**src/rtl/gpu_sched_pkg.sv**
```systemverilog
// Shared types and layer register field positions for the raster scheduler.
package gpu_sched_pkg;

  typedef enum logic [2:0] {
    IDLE = 3'd0,
    LOAD = 3'd1,
    CALC = 3'd2,
    HAND = 3'd3,
    DONE = 3'd4
  } sched_state_t;

  localparam int LR_POPULATED_BIT = 0;
  localparam int LR_SPRITE_BIT    = 1;
  localparam int LR_VISIBLE_BIT   = 2;
  localparam int LAYER_REG_W      = 128;

  // A layer takes part in the raster only when it is both populated and visible.
  function automatic logic layer_enabled(input logic [LAYER_REG_W-1:0] word);
    return word[LR_POPULATED_BIT] & word[LR_VISIBLE_BIT];
  endfunction

endpackage

```
**src/rtl/layer_priority_finder.sv**
```systemverilog
// Combinational search for the first enabled layer at (optionally) or above a start index.
module layer_priority_finder #(
  parameter int NUM_LAYERS = 8,
  parameter int L_W        = 3
) (
  input  logic [NUM_LAYERS-1:0] mask,
  input  logic [L_W-1:0]        start,
  input  logic                  include_start,
  output logic                  found,
  output logic [L_W-1:0]        index,
  output logic                  last
);

  // Scan from the top down so the lowest qualifying layer is the one left standing;
  // "last" reports that nothing enabled sits above the chosen index.
  always_comb begin
    found = 1'b0;
    index = '0;
    last  = 1'b1;
    for (int i = NUM_LAYERS - 1; i >= 0; i--) begin
      if (mask[i] && ((i > int'(start)) || (include_start && (i == int'(start))))) begin
        found = 1'b1;
        index = L_W'(i);
      end
    end
    if (found) begin
      for (int i = 0; i < NUM_LAYERS; i++) begin
        if (mask[i] && (i > int'(index))) last = 1'b0;
      end
    end
  end

endmodule

```
**src/rtl/layer_raster_scheduler.sv**
```systemverilog
// Walks the raster (x fastest, then y) and every enabled layer per pixel, pulsing
// pipeline_clk low for one cycle per slot and handing each finished slot downstream.
//
// Handshake: out_valid rises only in HAND and holds, together with every slot field,
// until the cycle where out_valid && out_ready are both high; that cycle is the accept.
module layer_raster_scheduler
  import gpu_sched_pkg::*;
#(
  parameter int  HOR_PIX    = 480,
  parameter int  VER_PIX    = 272,
  parameter int  NUM_LAYERS = 8,
  localparam int X_DEPTH    = $clog2(HOR_PIX),
  localparam int Y_DEPTH    = $clog2(VER_PIX),
  localparam int L_W        = (NUM_LAYERS > 1) ? $clog2(NUM_LAYERS) : 1
) (
  input  logic                              clk,
  input  logic                              rst,
  input  logic                              frame_start,
  input  logic [NUM_LAYERS*LAYER_REG_W-1:0] layer_regs,
  input  logic                              alu_rdy,
  input  logic                              out_ready,
  output logic                              pipeline_clk,
  output logic [LAYER_REG_W-1:0]            layer_regs_sel,
  output logic [X_DEPTH:0]                  x_pixel,
  output logic [Y_DEPTH:0]                  y_pixel,
  output logic [L_W-1:0]                    layer_idx,
  output logic                              out_valid,
  output logic                              out_last,
  output logic                              out_bg,
  output logic                              busy,
  output logic                              frame_done,
  output logic [2:0]                        state_dbg
);

  localparam logic [X_DEPTH:0] X_MAX = (X_DEPTH + 1)'(HOR_PIX - 1);
  localparam logic [Y_DEPTH:0] Y_MAX = (Y_DEPTH + 1)'(VER_PIX - 1);

  sched_state_t          state, state_n;
  logic [NUM_LAYERS-1:0] live_mask, mask_q, lowest_mask;
  logic                  bg_q, calc_arm;
  logic                  lowest_found, next_found, frame_end;
  logic [L_W-1:0]        lowest_idx, next_idx;
  logic                  lowest_last_unused, next_last_unused;

  // Enable bits decoded from the live register file; only sampled at frame start.
  always_comb begin
    live_mask = '0;
    for (int i = 0; i < NUM_LAYERS; i++) begin
      live_mask[i] = layer_enabled(layer_regs[i*LAYER_REG_W +: LAYER_REG_W]);
    end
  end

  assign lowest_mask    = (state == IDLE) ? live_mask : mask_q;
  assign layer_regs_sel = layer_regs[int'(layer_idx)*LAYER_REG_W +: LAYER_REG_W];
  assign frame_end      = (x_pixel == X_MAX) && (y_pixel == Y_MAX);
  assign state_dbg      = state;

  layer_priority_finder #(.NUM_LAYERS(NUM_LAYERS), .L_W(L_W)) u_lowest (
    .mask          (lowest_mask),
    .start         ('0),
    .include_start (1'b1),
    .found         (lowest_found),
    .index         (lowest_idx),
    .last          (lowest_last_unused)
  );

  layer_priority_finder #(.NUM_LAYERS(NUM_LAYERS), .L_W(L_W)) u_next (
    .mask          (mask_q),
    .start         (layer_idx),
    .include_start (1'b0),
    .found         (next_found),
    .index         (next_idx),
    .last          (next_last_unused)
  );

  // State register.
  always_ff @(posedge clk or negedge rst) begin
    if (!rst) state <= IDLE;
    else      state <= state_n;
  end

  // Next-state decode and state-derived outputs.
  always_comb begin
    state_n      = state;
    pipeline_clk = 1'b0;
    out_valid    = 1'b0;
    out_last     = 1'b0;
    out_bg       = 1'b0;
    busy         = 1'b0;
    frame_done   = 1'b0;
    case (state)
      IDLE: if (frame_start) state_n = LOAD;
      LOAD: begin
        busy    = 1'b1;
        state_n = CALC;
      end
      CALC: begin
        busy         = 1'b1;
        pipeline_clk = 1'b1;
        // First CALC cycle may still see rdy from the previous slot, so it is skipped.
        if (calc_arm && (bg_q || alu_rdy)) state_n = HAND;
      end
      HAND: begin
        busy         = 1'b1;
        pipeline_clk = 1'b1;
        out_valid    = 1'b1;
        out_last     = bg_q | ~next_found;
        out_bg       = bg_q;
        if (out_ready) state_n = (out_last && frame_end) ? DONE : LOAD;
      end
      DONE: begin
        frame_done = 1'b1;
        state_n    = IDLE;
      end
      default: state_n = IDLE;
    endcase
  end

  // Slot datapath: frame mask snapshot, raster counters and layer walk.
  always_ff @(posedge clk or negedge rst) begin
    if (!rst) begin
      x_pixel   <= '0;
      y_pixel   <= '0;
      layer_idx <= '0;
      mask_q    <= '0;
      bg_q      <= 1'b0;
      calc_arm  <= 1'b0;
    end else begin
      calc_arm <= (state == CALC);
      case (state)
        IDLE: begin
          if (frame_start) begin
            mask_q    <= live_mask;
            x_pixel   <= '0;
            y_pixel   <= '0;
            layer_idx <= lowest_idx;
            bg_q      <= ~lowest_found;
          end
        end
        HAND: begin
          if (out_ready) begin
            if (!out_last) begin
              layer_idx <= next_idx;
            end else begin
              if (!frame_end) begin
                if (x_pixel == X_MAX) begin
                  x_pixel <= '0;
                  y_pixel <= y_pixel + {{Y_DEPTH{1'b0}}, 1'b1};
                end else begin
                  x_pixel <= x_pixel + {{X_DEPTH{1'b0}}, 1'b1};
                end
              end
              layer_idx <= lowest_idx;
            end
          end
        end
        DONE: begin
          x_pixel   <= '0;
          y_pixel   <= '0;
          layer_idx <= '0;
        end
        default: ;
      endcase
    end
  end

endmodule

```
**config.mk**
```make
export PLATFORM = asap7
export DESIGN_NAME = layer_raster_scheduler
export DESIGN_NICKNAME = d
export VERILOG_FILES = /design/src/rtl/gpu_sched_pkg.sv /design/src/rtl/layer_priority_finder.sv /design/src/rtl/layer_raster_scheduler.sv
export SDC_FILE = /design/constraint.sdc
export NUM_CORES = 1
export LEC_CHECK = 0
export BUFFER_PORTS_ARGS = -buffer_cell BUFx4_ASAP7_75t_R
export CAP_MARGIN = 15
export CORE_AREA = 2 2 38.4 38.6
export CORNER = TC
export DETAILED_ROUTE_END_ITERATION = 8
export DIE_AREA = 0 0 40.4 40.6
export PLACE_DENSITY = 0.45
export SYNTH_ARGS = -nofsm -noshare
export SYNTH_HDL_FRONTEND = slang
export SYNTH_SLANG_ARGS = --single-unit
```
**constraint.sdc**
```tcl
# times in ps, capacitances in fF
create_clock -name clk -period 330 [get_ports clk]
set_input_delay 49.5 -clock clk [delete_from_list [all_inputs] [get_ports clk]]
set_output_delay 49.5 -clock clk [all_outputs]
set_load 1 [all_outputs]
```
### Yosys cells after proc, flatten, opt, wreduce, memory -nomap -nowiden

Index checks and enable logic that the tools add are counted.

| word-level totals | value |
|---|---|
| register bits after elaboration | 36 |
| bits of input ports | 1,029 |
| output and inout bits | 160 |
| logic and storage cells | 117 |

| cells by class | value |
|---|---|
| add/subtract/negate cells | 2 |
| order comparisons | 7 |
| eq/ne operators | 12 |
| shift operators | 1 |
| multiplexer cells | 57 |
| bitwise logic cells | 11 |
| reduce and logical (&&, ||, !) cells | 20 |

Operators by type and width:

| cell | number |
|---|---|
| $shiftx 1024x11->128 | 1 |
| $mux 10 | 9 |
| $mux 3 | 22 |
| $pmux 10 s3 | 2 |
| $mux 1 | 21 |
| $add 10x1->10 const B | 2 |
| $eq 10x9->1 const B | 2 |
| $gt 3x3->1 const A | 4 |
| $ne 2x2->1 const B | 6 |
| $pmux 3 s4 | 1 |
| $logic_and 1x1->1 | 10 |
| $pmux 3 s3 | 1 |
| $and 1x1->1 | 8 |
| $mux 8 | 1 |
| $eq 3x2->1 const B | 2 |
| $gt 2x3->1 const A | 2 |
| $reduce_and 3->1 | 2 |
| $reduce_and 6->1 | 1 |
| $reduce_and 5->1 | 1 |
| $eq 3x1->1 const B | 1 |
| $eq 3x3->1 const B | 1 |
| $gt 1x3->1 const A | 1 |
| $logic_not 3->1 | 1 |
| $reduce_bool 3->1 | 1 |
| 6 further kinds | 7 |

### Logic depth before layout (Yosys ltp)

Gate-level depths: netlist (run 1).

| logic depth | value |
|---|---|
| word-level depth | 15 |
| depth in mapped cells | 9 |

### Cells and area by module

Synthesis (run 1) repeated with hierarchy kept, for this count alone.

| second synthesis, totals | value |
|---|---|
| cells, all modules | 2,232 |
| area, all modules | 207.911 um2 |

Modules (own cells, without submodules):

| module | times used | cells each | area an instance (um2) | sequential area each (um2) |
|---|---|---|---|---|
| layer_raster_scheduler | 1 | 2,120 | 196.626 | 13.647 |
| layer_priority_finder | 2 | 56 | 5.642 | 0.000 |

### Worst setup path before layout (run 1)

OpenSTA, ideal clock, no wires.

| path | value |
|---|---|
| path type | reg-to-output |
| start | register layer_idx[1] |
| end | output port layer_regs_sel[100] |
| data arrival time | 282.7 ps |
| data required time | 280.5 ps |
| setup slack | -2.2 ps |
| stages on the path, launching flop included | 9 |
| path buffers | 4 |
| cells stage by stage | DFFASRHQNx1 > BUFx3 > BUFx2 > BUFx2 > BUFx2 > AND2x2 > AO21x1 > OA211x2 > AO21x1 |

| on the way | value |
|---|---|
| cells in the longest elaborated chain, start to end | 1 |

RTL lines:

| element | line | RTL |
|---|---|---|
| from (decl) | layer_raster_scheduler.sv:26 | `output logic [L_W-1:0] layer_idx,` |
| from (signal assigned) | layer_raster_scheduler.sv:136 | `layer_idx <= lowest_idx;` |
| from (signal assigned) | layer_raster_scheduler.sv:143 | `layer_idx <= next_idx;` |
| from (signal assigned) | layer_raster_scheduler.sv:153 | `layer_idx <= lowest_idx;` |
| $shiftx 1024x11->128 | layer_raster_scheduler.sv:54 | `assign layer_regs_sel = layer_regs[int'(layer_idx)*LAYER_REG_W +: LAYER_REG_W];` |
| to (decl) | layer_raster_scheduler.sv:23 | `output logic [LAYER_REG_W-1:0] layer_regs_sel,` |

No other way between the ends.

### Final worst setup path (run 1)

| path | value |
|---|---|
| start | register layer_idx[1] |
| end | output port layer_regs_sel[117] |

Same word-level chain as after synthesis.

==> out/summary.txt, run 1 <==
critical path's slowest cell: DFFASRHQNx1
hold_buf cts: 0
vias: 27600
HPWL Detailed: 15.1 mm
Reg clk slew, reported paths: 16 ps
Mapped Avg Cell Area: 0.0947 um2
CTS buffer count: 5
worst min path class: primary input to async pin
leading area contributor after synthesis: AO21x1
gr usage total: 11.8%
failing checks: setup timing
DRC: 0
Reg2Reg Depth: 9
Core ar.: 1310 um2
critical path class: flip-flop to output port
mapped cell area: 200 um2
H-Tree Depth: 2
RePlAce Congestion: 0.639
minimum clock period: 423 ps
final clock skew: 3.06 ps
# rows: 134
Relative slew margins: 64.9%
crit-path cells: BUFx6f, BUFx16f, BUFx4f, AND2x2, AO21x1, OR2x2, OA21x2, AO21x1, BUFx4
Overflow after GRT: 0
startpoint types: flip-flop
unrepaired setup endpoints after global routing: true
YS warnings: 1
Max Slew Vio Count: 0
global-route wire length before repair: 21.7 mm
vias in the first global route: 24700
Worst-Margin Slew: 112 ps
Buf+Inv Stages, Crit Path: 4
Post-synth ARST share: 100%
pin count of the biggest net entering global routing: 57
CP max stage delay: 69 ps
worst-path maximum fanout: 33
final setup fails: 150
worst reg2reg path endpoint: x_pixel[9]
Die Wd: 40.4 um
vias per cell: 7.50
largest cells by area after synthesis: AO21x1, AND2x2, OR2x2, OA211x2, BUFx2
Seq/Total Area, Yosys: 6.82%
Worst R2R Setup Slack: -22 ps
Final nets: 4368
pwr dens: 18500 nW/um2
period utilisation layout: 128%
fill count: 6645
Leakage: 353 nW
synthesis-stage register bit count: 36
Inserted Diodes: 0
Area growth syn-to-layout: 74.1%
maximum VDD drop: 4020 uV
WP data arrival: 374 ps
outcome: finished, violations left
commonest register cell after synthesis: DFFASRHQNx1
average wire per standard cell: 4.69 um
Max Clock Freq: 2360 MHz
Starting DRT DRC Count: 471
Worst EP required: 281 ps
Final ANT Viol Nets: 0
Cells after Synth: 2112
Max Cap Violations: 0
Total Wirelength: 17.3 mm
most used cell along the critical path: AO21x1
CTS tree: built
Starting Density: 15.2%
Largest delay share family, worst path: buffers and inverters
maximum clock path buffer count: 2
worst skew pair latency: 49 ps
CTS sink count: 36
dpl ws: -46.8 ps
Clock Tree Root: BUFx8
reg2reg start: layer_idx[1]
Port Buffer Count: 1188
synth unique cells: 38
fin util: 26.5%
Critical Path Sink Type: output port
die area: 1640 um2
chip height: 40.6 um
Fin. Hold Viols: 0
Synth top area share: 28.4%
TritonRoute pass-1 iters: 4
worst path setup slack after routing: -93.3 ps
total I/O pin count: 1189
ratio of cells with drive above 1 in the final layout: 73.3%
==> metal layers <==
layer / wire, um / vias to the layer above / share of wire (%) / GRT usage [%]
M4: 2810 / 812 / 16 / 8.99
M1: - / 9780 / - / -
M5: 1910 / 2 / 11 / 7.48
M2: 5540 / 14600 / 32 / 21.7
M3: 6990 / 2360 / 41 / 20.8
M7: 0 / - / 0 / 0
M6: 0 / 0 / 0 / 0
==> synth_stat cells (2+ instances only) <==
cell,count
OA22x2,4
OA21x2,85
OA211x2,191
AO22x1,3
BUFx3,3
OR4x2,4
AND5x1,5
OR5x2,2
NAND2x1,33
AND3x1,20
INVx1,53
OR2x2,256
OAI21x1,9
AND4x1,6
AO221x2,4
BUFx2,203
NOR2x1,18
AND4x2,4
AO32x1,4
OR4x1,3
AO21x1,650
OR3x1,18
DFFASRHQNx1,36
AND2x2,474
AO31x2,6
AOI21x1,4
AOI22x1,3
==> worst reg2reg max path: cells and delay by family, from the launching register on <==
family	cells	stage delay, ps
AOI/OAI and AO/OA	4	96
buffers and inverters	3	93
and+or+nand+nor	2	78
DFF	1	69
==> final cells by class <==
class	count	area [um2]	area share [%]
repair buffers	1392	150	43.0
clock inverters	1	0.0729	0.0209
tie cells	36	1.57	0.452
clock buffers	7	1.15	0.331
flip-flops and latches	36	13.6	3.92
multi-input cells	1813	170	48.7
inverters	55	2.61	0.750
well taps	336	9.80	2.81
==> worst max-delay path by stage <==
stage | startpoint | end | slack [ps] | depth (start not counted)
final | layer_idx[1] | layer_regs_sel[117] | -93 | 9
after global routing | layer_idx[1] | layer_regs_sel[102] | -107 | 9
after floorplan | x_pixel[1] | y_pixel[7] | 3 | 6
after detailed placement | layer_idx[1] | layer_regs_sel[63] | -47 | 9
after CTS | layer_idx[1] | layer_regs_sel[102] | -97 | 9
after global placement | layer_idx[1] | layer_regs_sel[126] | -49 | 9
==> what timing repair did <==
action | 4_1_cts | 5_1_grt
pin swaps | 12 | 7
gates cloned | 7 | 10
resized for setup | 112 | 44
setup endpoints to repair | 153 | 153
setup buffers | 5 | 7
==> sequential cells by signal, summed over array words and instances (netlist names) <==
signal / count
state_dbg: 3
calc_arm: 1
layer_idx: 3
x_pixel: 10
mask_q: 8
y_pixel: 10
bg_q: 1
==> metrics by stage <==
stage	power (mW)	instances	instance area (um2)	hold WS (ps)	setup TNS, ps
2_1_floorplan	3.86	2147	202	28.3	0
3_3_place_gp	6.08	3639	337	59.3	-4284
3_5_place_dp	6.07	3639	337	60.0	-4242
4_1_cts	6.41	3659	345	14.6	-10878
5_1_grt	6.73	3676	348	15.5	-12864
6_report	6.46	3676	348	15.0	-10894
==> cells in the final DEF, fill, tap and decap left out, types with 27 or more instances in the layout <==
| cell type | synthesis | layout |
|---|---|---|
| BUFx6f | 1 | 79 |
| BUFx12f | 0 | 27 |
| INVx1 | 53 | 50 |
| NAND2x1 | 33 | 33 |
| AND2x2 | 474 | 461 |
| AO21x1 | 650 | 641 |
| BUFx4 | 0 | 1162 |
| OA211x2 | 191 | 191 |
| TIEHIx1 | 1 | 36 |
| DFFASRHQNx1 | 36 | 36 |
| BUFx4f | 1 | 34 |
| OR2x2 | 256 | 256 |
| BUFx3 | 3 | 85 |
| OA21x2 | 85 | 85 |
==> cells by family (layout without fill, tap and decap cells) <==
| group | count (synthesis) | after routing | synth area share, % |
|---|---|---|---|
| AOI/OAI and AO/OA | 966 | 966 | 46.9 |
| and+or+nand+nor | 846 | 847 | 37.4 |
| buffers and inverters | 263 | 1455 | 8.89 |
| DFF | 36 | 36 | 6.82 |
| other | 1 | 36 | 0.0219 |
==> report_power, final <==
group          internal [mW]  total [mW]  switching (mW)
Sequential             0.147       0.180          0.0334
Combinational           3.56        6.16            2.60
Clock                 0.0684       0.119          0.0506
(Power assumes the default switching activity.)
==> inputs of run 2 (changes only) <==
--- a/config.mk
+++ b/config.mk
@@ -7,11 +7,12 @@
 export LEC_CHECK = 0
 export BUFFER_PORTS_ARGS = -buffer_cell BUFx4_ASAP7_75t_R
 export CAP_MARGIN = 15
-export CORE_AREA = 2 2 38.4 38.6
+export CORE_AREA = 2 2 38.3 38.5
 export CORNER = TC
 export DETAILED_ROUTE_END_ITERATION = 8
-export DIE_AREA = 0 0 40.4 40.6
-export PLACE_DENSITY = 0.45
+export DIE_AREA = 0 0 40.3 40.5
+export GPL_ROUTABILITY_DRIVEN = 0
+export PLACE_DENSITY = 0.44
 export SYNTH_ARGS = -nofsm -noshare
 export SYNTH_HDL_FRONTEND = slang
 export SYNTH_SLANG_ARGS = --single-unit
==> constraint.sdc (replaced) <==
# times in ps, capacitances in fF
create_clock -name clk -period 490 [get_ports clk]
set_input_delay 73.5 -clock clk [delete_from_list [all_inputs] [get_ports clk]]
set_output_delay 73.5 -clock clk [all_outputs]
set_load 1 [all_outputs]
==> run 2 against run 1 <==
Net effect: the flow still finishes with violations (setup timing); clock power down 36%; routed wire length down 3.5%; clock-buffer cell count unchanged; via count down 2.8%; sequential power down 23%; critical endpoint is now layer_regs_sel[52].
==> out/summary.txt, run 2 (synthesis gave the netlist of run 1 again) <==
Worst R2R Setup Slack: 97 ps (+119 ps)
chip height: 40.5 um (-0.25%)
Fin. Hold Viols: 0 (unchanged)
critical path class: flip-flop to output port
worst-path maximum fanout: 85 (+160%)
final clock skew: 2.99 ps (-0.0701 ps)
pin count of the biggest net entering global routing: 91 (+60%)
Final Non-Filler Cells: 3543 (-3.6%)
vias in the first global route: 24000 (-3.0%)
Buf+Inv Stages, Crit Path: 3 (-1)
total I/O pin count: 1189 (unchanged)
dpl ws: 62.7 ps (+110 ps)
Max Slew Vio Count: 0 (unchanged)
Final ANT Viol Nets: 0 (unchanged)
ratio of cells with drive above 1 in the final layout: 71.9% (-1.4 points)
Relative slew margins: 29.0% (-36 points)
Clock Tree Root: BUFx8
Max Clock Freq: 1950 MHz
period utilisation layout: 104%
final setup fails: 18 (-88%)
DR WL M4: 2.65 mm (-5.6%)
H-Tree Depth: 2 (unchanged)
# rows: 134 (unchanged)
Worst-Margin Slew: 227 ps (+115 ps)
fill count: 6612 (-0.50%)
Area growth syn-to-layout: 63.9%
commonest cells after routing, fill and taps aside: BUFx4, AO21x1, AND2x2
Total Wirelength: 16.7 mm (-3.5%)
unrepaired setup endpoints after global routing: true
M3 wire length: 6.50 mm (-7.0%)
Leakage: 318 nW (-9.9%)
Inserted Diodes: 0 (unchanged)
gr usage total: 11.5% (-0.32 points)
Starting DRT DRC Count: 421 (-11%)
Final nets: 4236 (-3.0%)
Reg clk slew, reported paths: 16 ps (about the same)
commonest non-fill, non-tap cell in the layout: BUFx4
worst path setup slack after routing: -21.7 ps (+71.6 ps)
Worst EP required: 417 ps (+136 ps)
Overflow after GRT: 0 (unchanged)
HPWL Detailed: 14.5 mm (-4.3%)
WP data arrival: 438 ps (+64 ps)
maximum VDD drop: 2850 uV (-29%)
CTS buffer count: 5 (unchanged)
area post-placement: 325 um2 (-3.7%)
CP max stage delay: 72 ps (+3 ps)
Largest delay share family, worst path: buffers and inverters
M2 WL: 5.40 mm (-2.4%)
minimum clock period: 512 ps
CTS tree: built
most used cell along the critical path: AO21x1
fin util: 25.0% (-1.5 points)
startpoint types: flip-flop
CTS sink count: 36 (unchanged)
Cells after DPL: 3525 (-3.1%)
vias per cell: 7.56 (+0.87%)
Max Cap Violations: 0 (unchanged)
Final TNS setup: -150 ps (+10744 ps)
WHS: 36.1 ps (+21.1 ps)
worst setup path endpoint: layer_regs_sel[52]
Core ar.: 1310 um2 (-0.30%)
hold_buf cts: 0 (unchanged)
average wire per standard cell: 4.70 um (+0.17%)
top flop regs: x_pixel x10, y_pixel x10, mask_q x8
final total power: 3.94 mW (-39%)
vias: 26800 (-2.8%)
Starting Density: 15.3% (+0.045 points)
Die Wd: 40.3 um (-0.25%)
design area: 328 um2 (-5.8%)
worst reg2reg path endpoint: y_pixel[1]
die area: 1630 um2 (-0.49%)
DRC: 0 (unchanged)
stages on the worst setup path: 8 (-1)
global-route wire length before repair: 21.1 mm (-2.9%)
crit-path cells: BUFx10, BUFx6f, AND2x2, AO21x1, OR2x2, OA211x2, AO21x1, BUFx4
maximum clock path buffer count: 2 (unchanged)
Port Buffer Count: 1188 (unchanged)
Critical Path Sink Type: output port
outcome: finished, violations left
Setup crit start: layer_idx[1]
failing checks: setup timing
worst min path class: primary input to async pin
critical path's slowest cell: DFFASRHQNx1
worst skew pair latency: 49 ps (about the same)
Reg2Reg Depth: 7 (-2)
reg2reg start: layer_idx[0]
pwr dens: 12000 nW/um2 (-35%)
TritonRoute pass-1 iters: 4 (unchanged)
[run 2: cell types whose count changed in the layout (fill, tap and decap cells not counted), moves of 24 or more]
cell,delta
BUFx4f,-32
BUFx12f,-24
BUFx6f,-59
BUFx4,+28
BUFx3,-46
[run 2: how the worst min path moves through the flow]
stage	startpoint	to	slack, ps
2_1_floorplan	rst	bg_q	52
3_3_place_gp	mask_q[0]	mask_q[0]	61
3_5_place_dp	mask_q[0]	mask_q[0]	61
4_1_cts	rst	mask_q[2]	41
5_1_grt	rst	mask_q[2]	35
6_report	rst	mask_q[4]	36
[run 2: power breakdown]
part	internal [mW]	leakage [nW]	switching, mW
registers	0.0989	5.59	0.0393
clock network	0.0453	1.57	0.0314
logic	2.10	311	1.62
[run 2: final cells by class]
type / count / area [um2] / share of cell area [%]
Multi-Input combinational cell: 1812 / 169 / 51.5
Timing Repair Buffer: 1261 / 130 / 39.7
Sequential cell: 36 / 13.6 / 4.16
Tap cell: 336 / 9.80 / 2.99
Inverter: 55 / 2.60 / 0.791
Tie cell: 36 / 1.57 / 0.480
Clock buffer: 7 / 1.15 / 0.351
[run 2: timing repair]
| item | in CTS | in global routing |
|---|---|---|
| resized for setup | 0 | 21 |
| setup buffers | 0 | 9 |
| endpoints found under the setup margin | 0 | 76 |
| hold endpoints to repair | 0 | 0 |
[run 2: routing by layer]
metal  part of all wire [%]  track usage, %
M2                       32            21.3
M3                       39            19.5
M4                       16            8.51
M5                       13            8.35
M6                        0               0
M7                        0               0
==> inputs of run 3 (changes only) <==
--- a/config.mk
+++ b/config.mk
@@ -6,13 +6,11 @@
 export NUM_CORES = 1
 export LEC_CHECK = 0
 export BUFFER_PORTS_ARGS = -buffer_cell BUFx4_ASAP7_75t_R
-export CAP_MARGIN = 15
 export CORE_AREA = 2 2 38.3 38.5
 export CORNER = TC
 export DETAILED_ROUTE_END_ITERATION = 8
 export DIE_AREA = 0 0 40.3 40.5
 export GPL_ROUTABILITY_DRIVEN = 0
-export PLACE_DENSITY = 0.44
 export SYNTH_ARGS = -nofsm -noshare
 export SYNTH_HDL_FRONTEND = slang
 export SYNTH_SLANG_ARGS = --single-unit
==> run 3 against run 2 <==
Net effect: first-iteration DRC count rose by 39%; setup slack improved by 34 ps; routed wire length up 2.6%; cell count down 0.14%; via count is 0.46% higher; fmax rose by 7.1%; the flow now finishes without violations; clock power grew 3.4%; register-to-register slack lost 9 ps; sequential share of layout area about the same; hold slack better by 0.74 ps; critical endpoint is now layer_regs_sel[109]; largest cell class unchanged.
==> out/summary.txt, run 3 (synthesis gave the netlist of run 1 again) <==
die area: 1630 um2 (unchanged)
Total Wirelength: 17.1 mm (+2.6%)
area post-placement: 324 um2 (-0.34%)
hold_buf cts: 0 (unchanged)
CTS buffer count: 5 (unchanged)
worst-path maximum fanout: 63 (-26%)
Die Wd: 40.3 um (unchanged)
maximum VDD drop: 3120 uV (+9.5%)
outcome: finished, final reports clean
commonest cells after routing, fill and taps aside: BUFx4, AO21x1, AND2x2
Final nets: 4230 (-0.14%)
vias: 26900 (+0.46%)
maximum clock path buffer count: 2 (unchanged)
gr usage total: 11.7% (+0.21 points)
commonest non-fill, non-tap cell in the layout: BUFx4
reg2reg start: layer_idx[1]
Clock Tree Root: BUFx8
HPWL Detailed: 14.9 mm (+2.9%)
worst min path class: primary input to async pin
DRC: 0 (unchanged)
worst setup path endpoint: layer_regs_sel[109]
Final ANT Viol Nets: 0 (unchanged)
period utilisation layout: 97.5% (-6.9 points)
Starting Density: 15.3% (unchanged)
ratio of cells with drive above 1 in the final layout: 72.0% (about the same)
global-route wire length before repair: 21.4 mm (+1.6%)
worst path setup slack after routing: 12.2 ps (+33.9 ps)
DR top layer: M7
minimum clock period: 478 ps (-33.9 ps)
CTS sink count: 36 (unchanged)
Fin. Hold Viols: 0 (unchanged)
TritonRoute pass-1 iters: 4 (unchanged)
Setup crit start: layer_idx[1]
DR WL M4: 2.91 mm (+9.7%)
M3 wire length: 6.64 mm (+2.1%)
Max Slew Vio Count: 0 (unchanged)
Starting DRT DRC Count: 584 (+39%)
design area: 328 um2 (about the same)
average wire per standard cell: 4.83 um (+2.7%)
register area: 13.6 um2 (unchanged)
CP max stage delay: 70 ps (-3 ps)
Reg2Reg Depth: 9 (+2)
top flop regs: x_pixel x10, y_pixel x10, mask_q x8
Final Non-Filler Cells: 3538 (-0.14%)
vias in the first global route: 23900 (-0.24%)
pwr dens: 12200 nW/um2 (+1.2%)
# rows: 134 (unchanged)
most used cell along the critical path: AO21x1
Cells after DPL: 3519 (-0.17%)
H-Tree Depth: 2 (unchanged)
Port Buffer Count: 1188 (unchanged)
startpoint types: flip-flop
CTS tree: built
Core ar.: 1310 um2 (unchanged)
Inserted Diodes: 0 (unchanged)
Max Cap Violations: 0 (unchanged)
Worst R2R Setup Slack: 87 ps (-9 ps)
Relative slew margins: 31.9% (+2.9 points)
vias per cell: 7.61 (+0.60%)
Area growth syn-to-layout: 64.0% (about the same)
final setup fails: 0 (-18)
dpl ws: 10.6 ps (-52.1 ps)
Final TNS setup: 0 ps (+150 ps)
chip height: 40.5 um (unchanged)
pin count of the biggest net entering global routing: 130 (+43%)
Worst-Margin Slew: 218 ps (-9.35 ps)
Multi-input gate area: 169 um2 (+0.27%)
final clock skew: 3.13 ps (+0.145 ps)
Max Clock Freq: 2090 MHz (+7.1%)
critical path class: flip-flop to output port
worst skew pair latency: 50 ps (about the same)
Critical Path Sink Type: output port
Leakage: 319 nW (+0.14%)
Reg clk slew, reported paths: 17 ps (about the same)
critical path's slowest cell: DFFASRHQNx1
fill count: 6222 (-5.9%)
crit-path cells: BUFx3, BUFx6f, BUFx10, OR2x2, OA211x2, AO21x1, AND2x2, AO21x1, BUFx4
worst reg2reg path endpoint: x_pixel[3]
total I/O pin count: 1189 (unchanged)
final total power: 3.99 mW (+1.2%)
unrepaired setup endpoints after global routing: false
Worst EP required: 417 ps (about the same)
Overflow after GRT: 0 (unchanged)
WP data arrival: 404 ps (-34 ps)
fin util: 25.0% (about the same)
WHS: 36.9 ps (+0.739 ps)
M2 WL: 5.52 mm (+2.2%)
## run 3: layout make-up
cell class,instances,share of cell area [%]
multi-input combinational,1812,51.6
timing repair buffer,1255,39.6
sequential,36,4.16
tap,336,2.99
inverter,55,0.791
tie,36,0.480
clock buffer,7,0.351
clock inverter,1,0.0222
## run 3: worst max-delay path: cells and delay by family, from the launching register on
family / cells / cell delay, ps
buf+inv: 4 / 115
simple gates: 2 / 57
flops: 1 / 70
compound gates: 3 / 84
## run 3: repair_timing
| action | CTS | global route |
|---|---|---|
| setup buffers | 2 | 7 |
| gates cloned | 0 | 2 |
| endpoints found under the setup margin | 53 | 96 |
| gates resized for setup | 14 | 28 |
| pin swaps | 3 | 13 |
## run 3: how the worst min path moves through the flow
| stage | from | to | slack, ps | cells after the start |
|---|---|---|---|---|
| floorplan | rst | bg_q | 52 | 0 |
| global placement | mask_q[0] | mask_q[0] | 59 | 1 |
| detailed placement | mask_q[0] | mask_q[0] | 61 | 1 |
| CTS | rst | y_pixel[5] | 37 | 1 |
| global route | rst | y_pixel[4] | 39 | 1 |
| finish | rst | y_pixel[4] | 37 | 1 |
## run 3: per-layer routing
metal  global-route usage (%)  up-vias
M1                          -     9503
M2                       22.0    14100
M3                       19.6     2534
M4                       8.91      789
M5                       8.08       10
M6                          0        2
M7                          0        -
## run 3: power by group
| part | total [mW] | leakage, nW | switching (mW) | internal, mW |
|---|---|---|---|---|
| sequential | 0.136 | 5.59 | 0.0374 | 0.0989 |
| clock | 0.0793 | 1.65 | 0.0333 | 0.0461 |
| combinational | 3.77 | 311 | 1.67 | 2.10 |
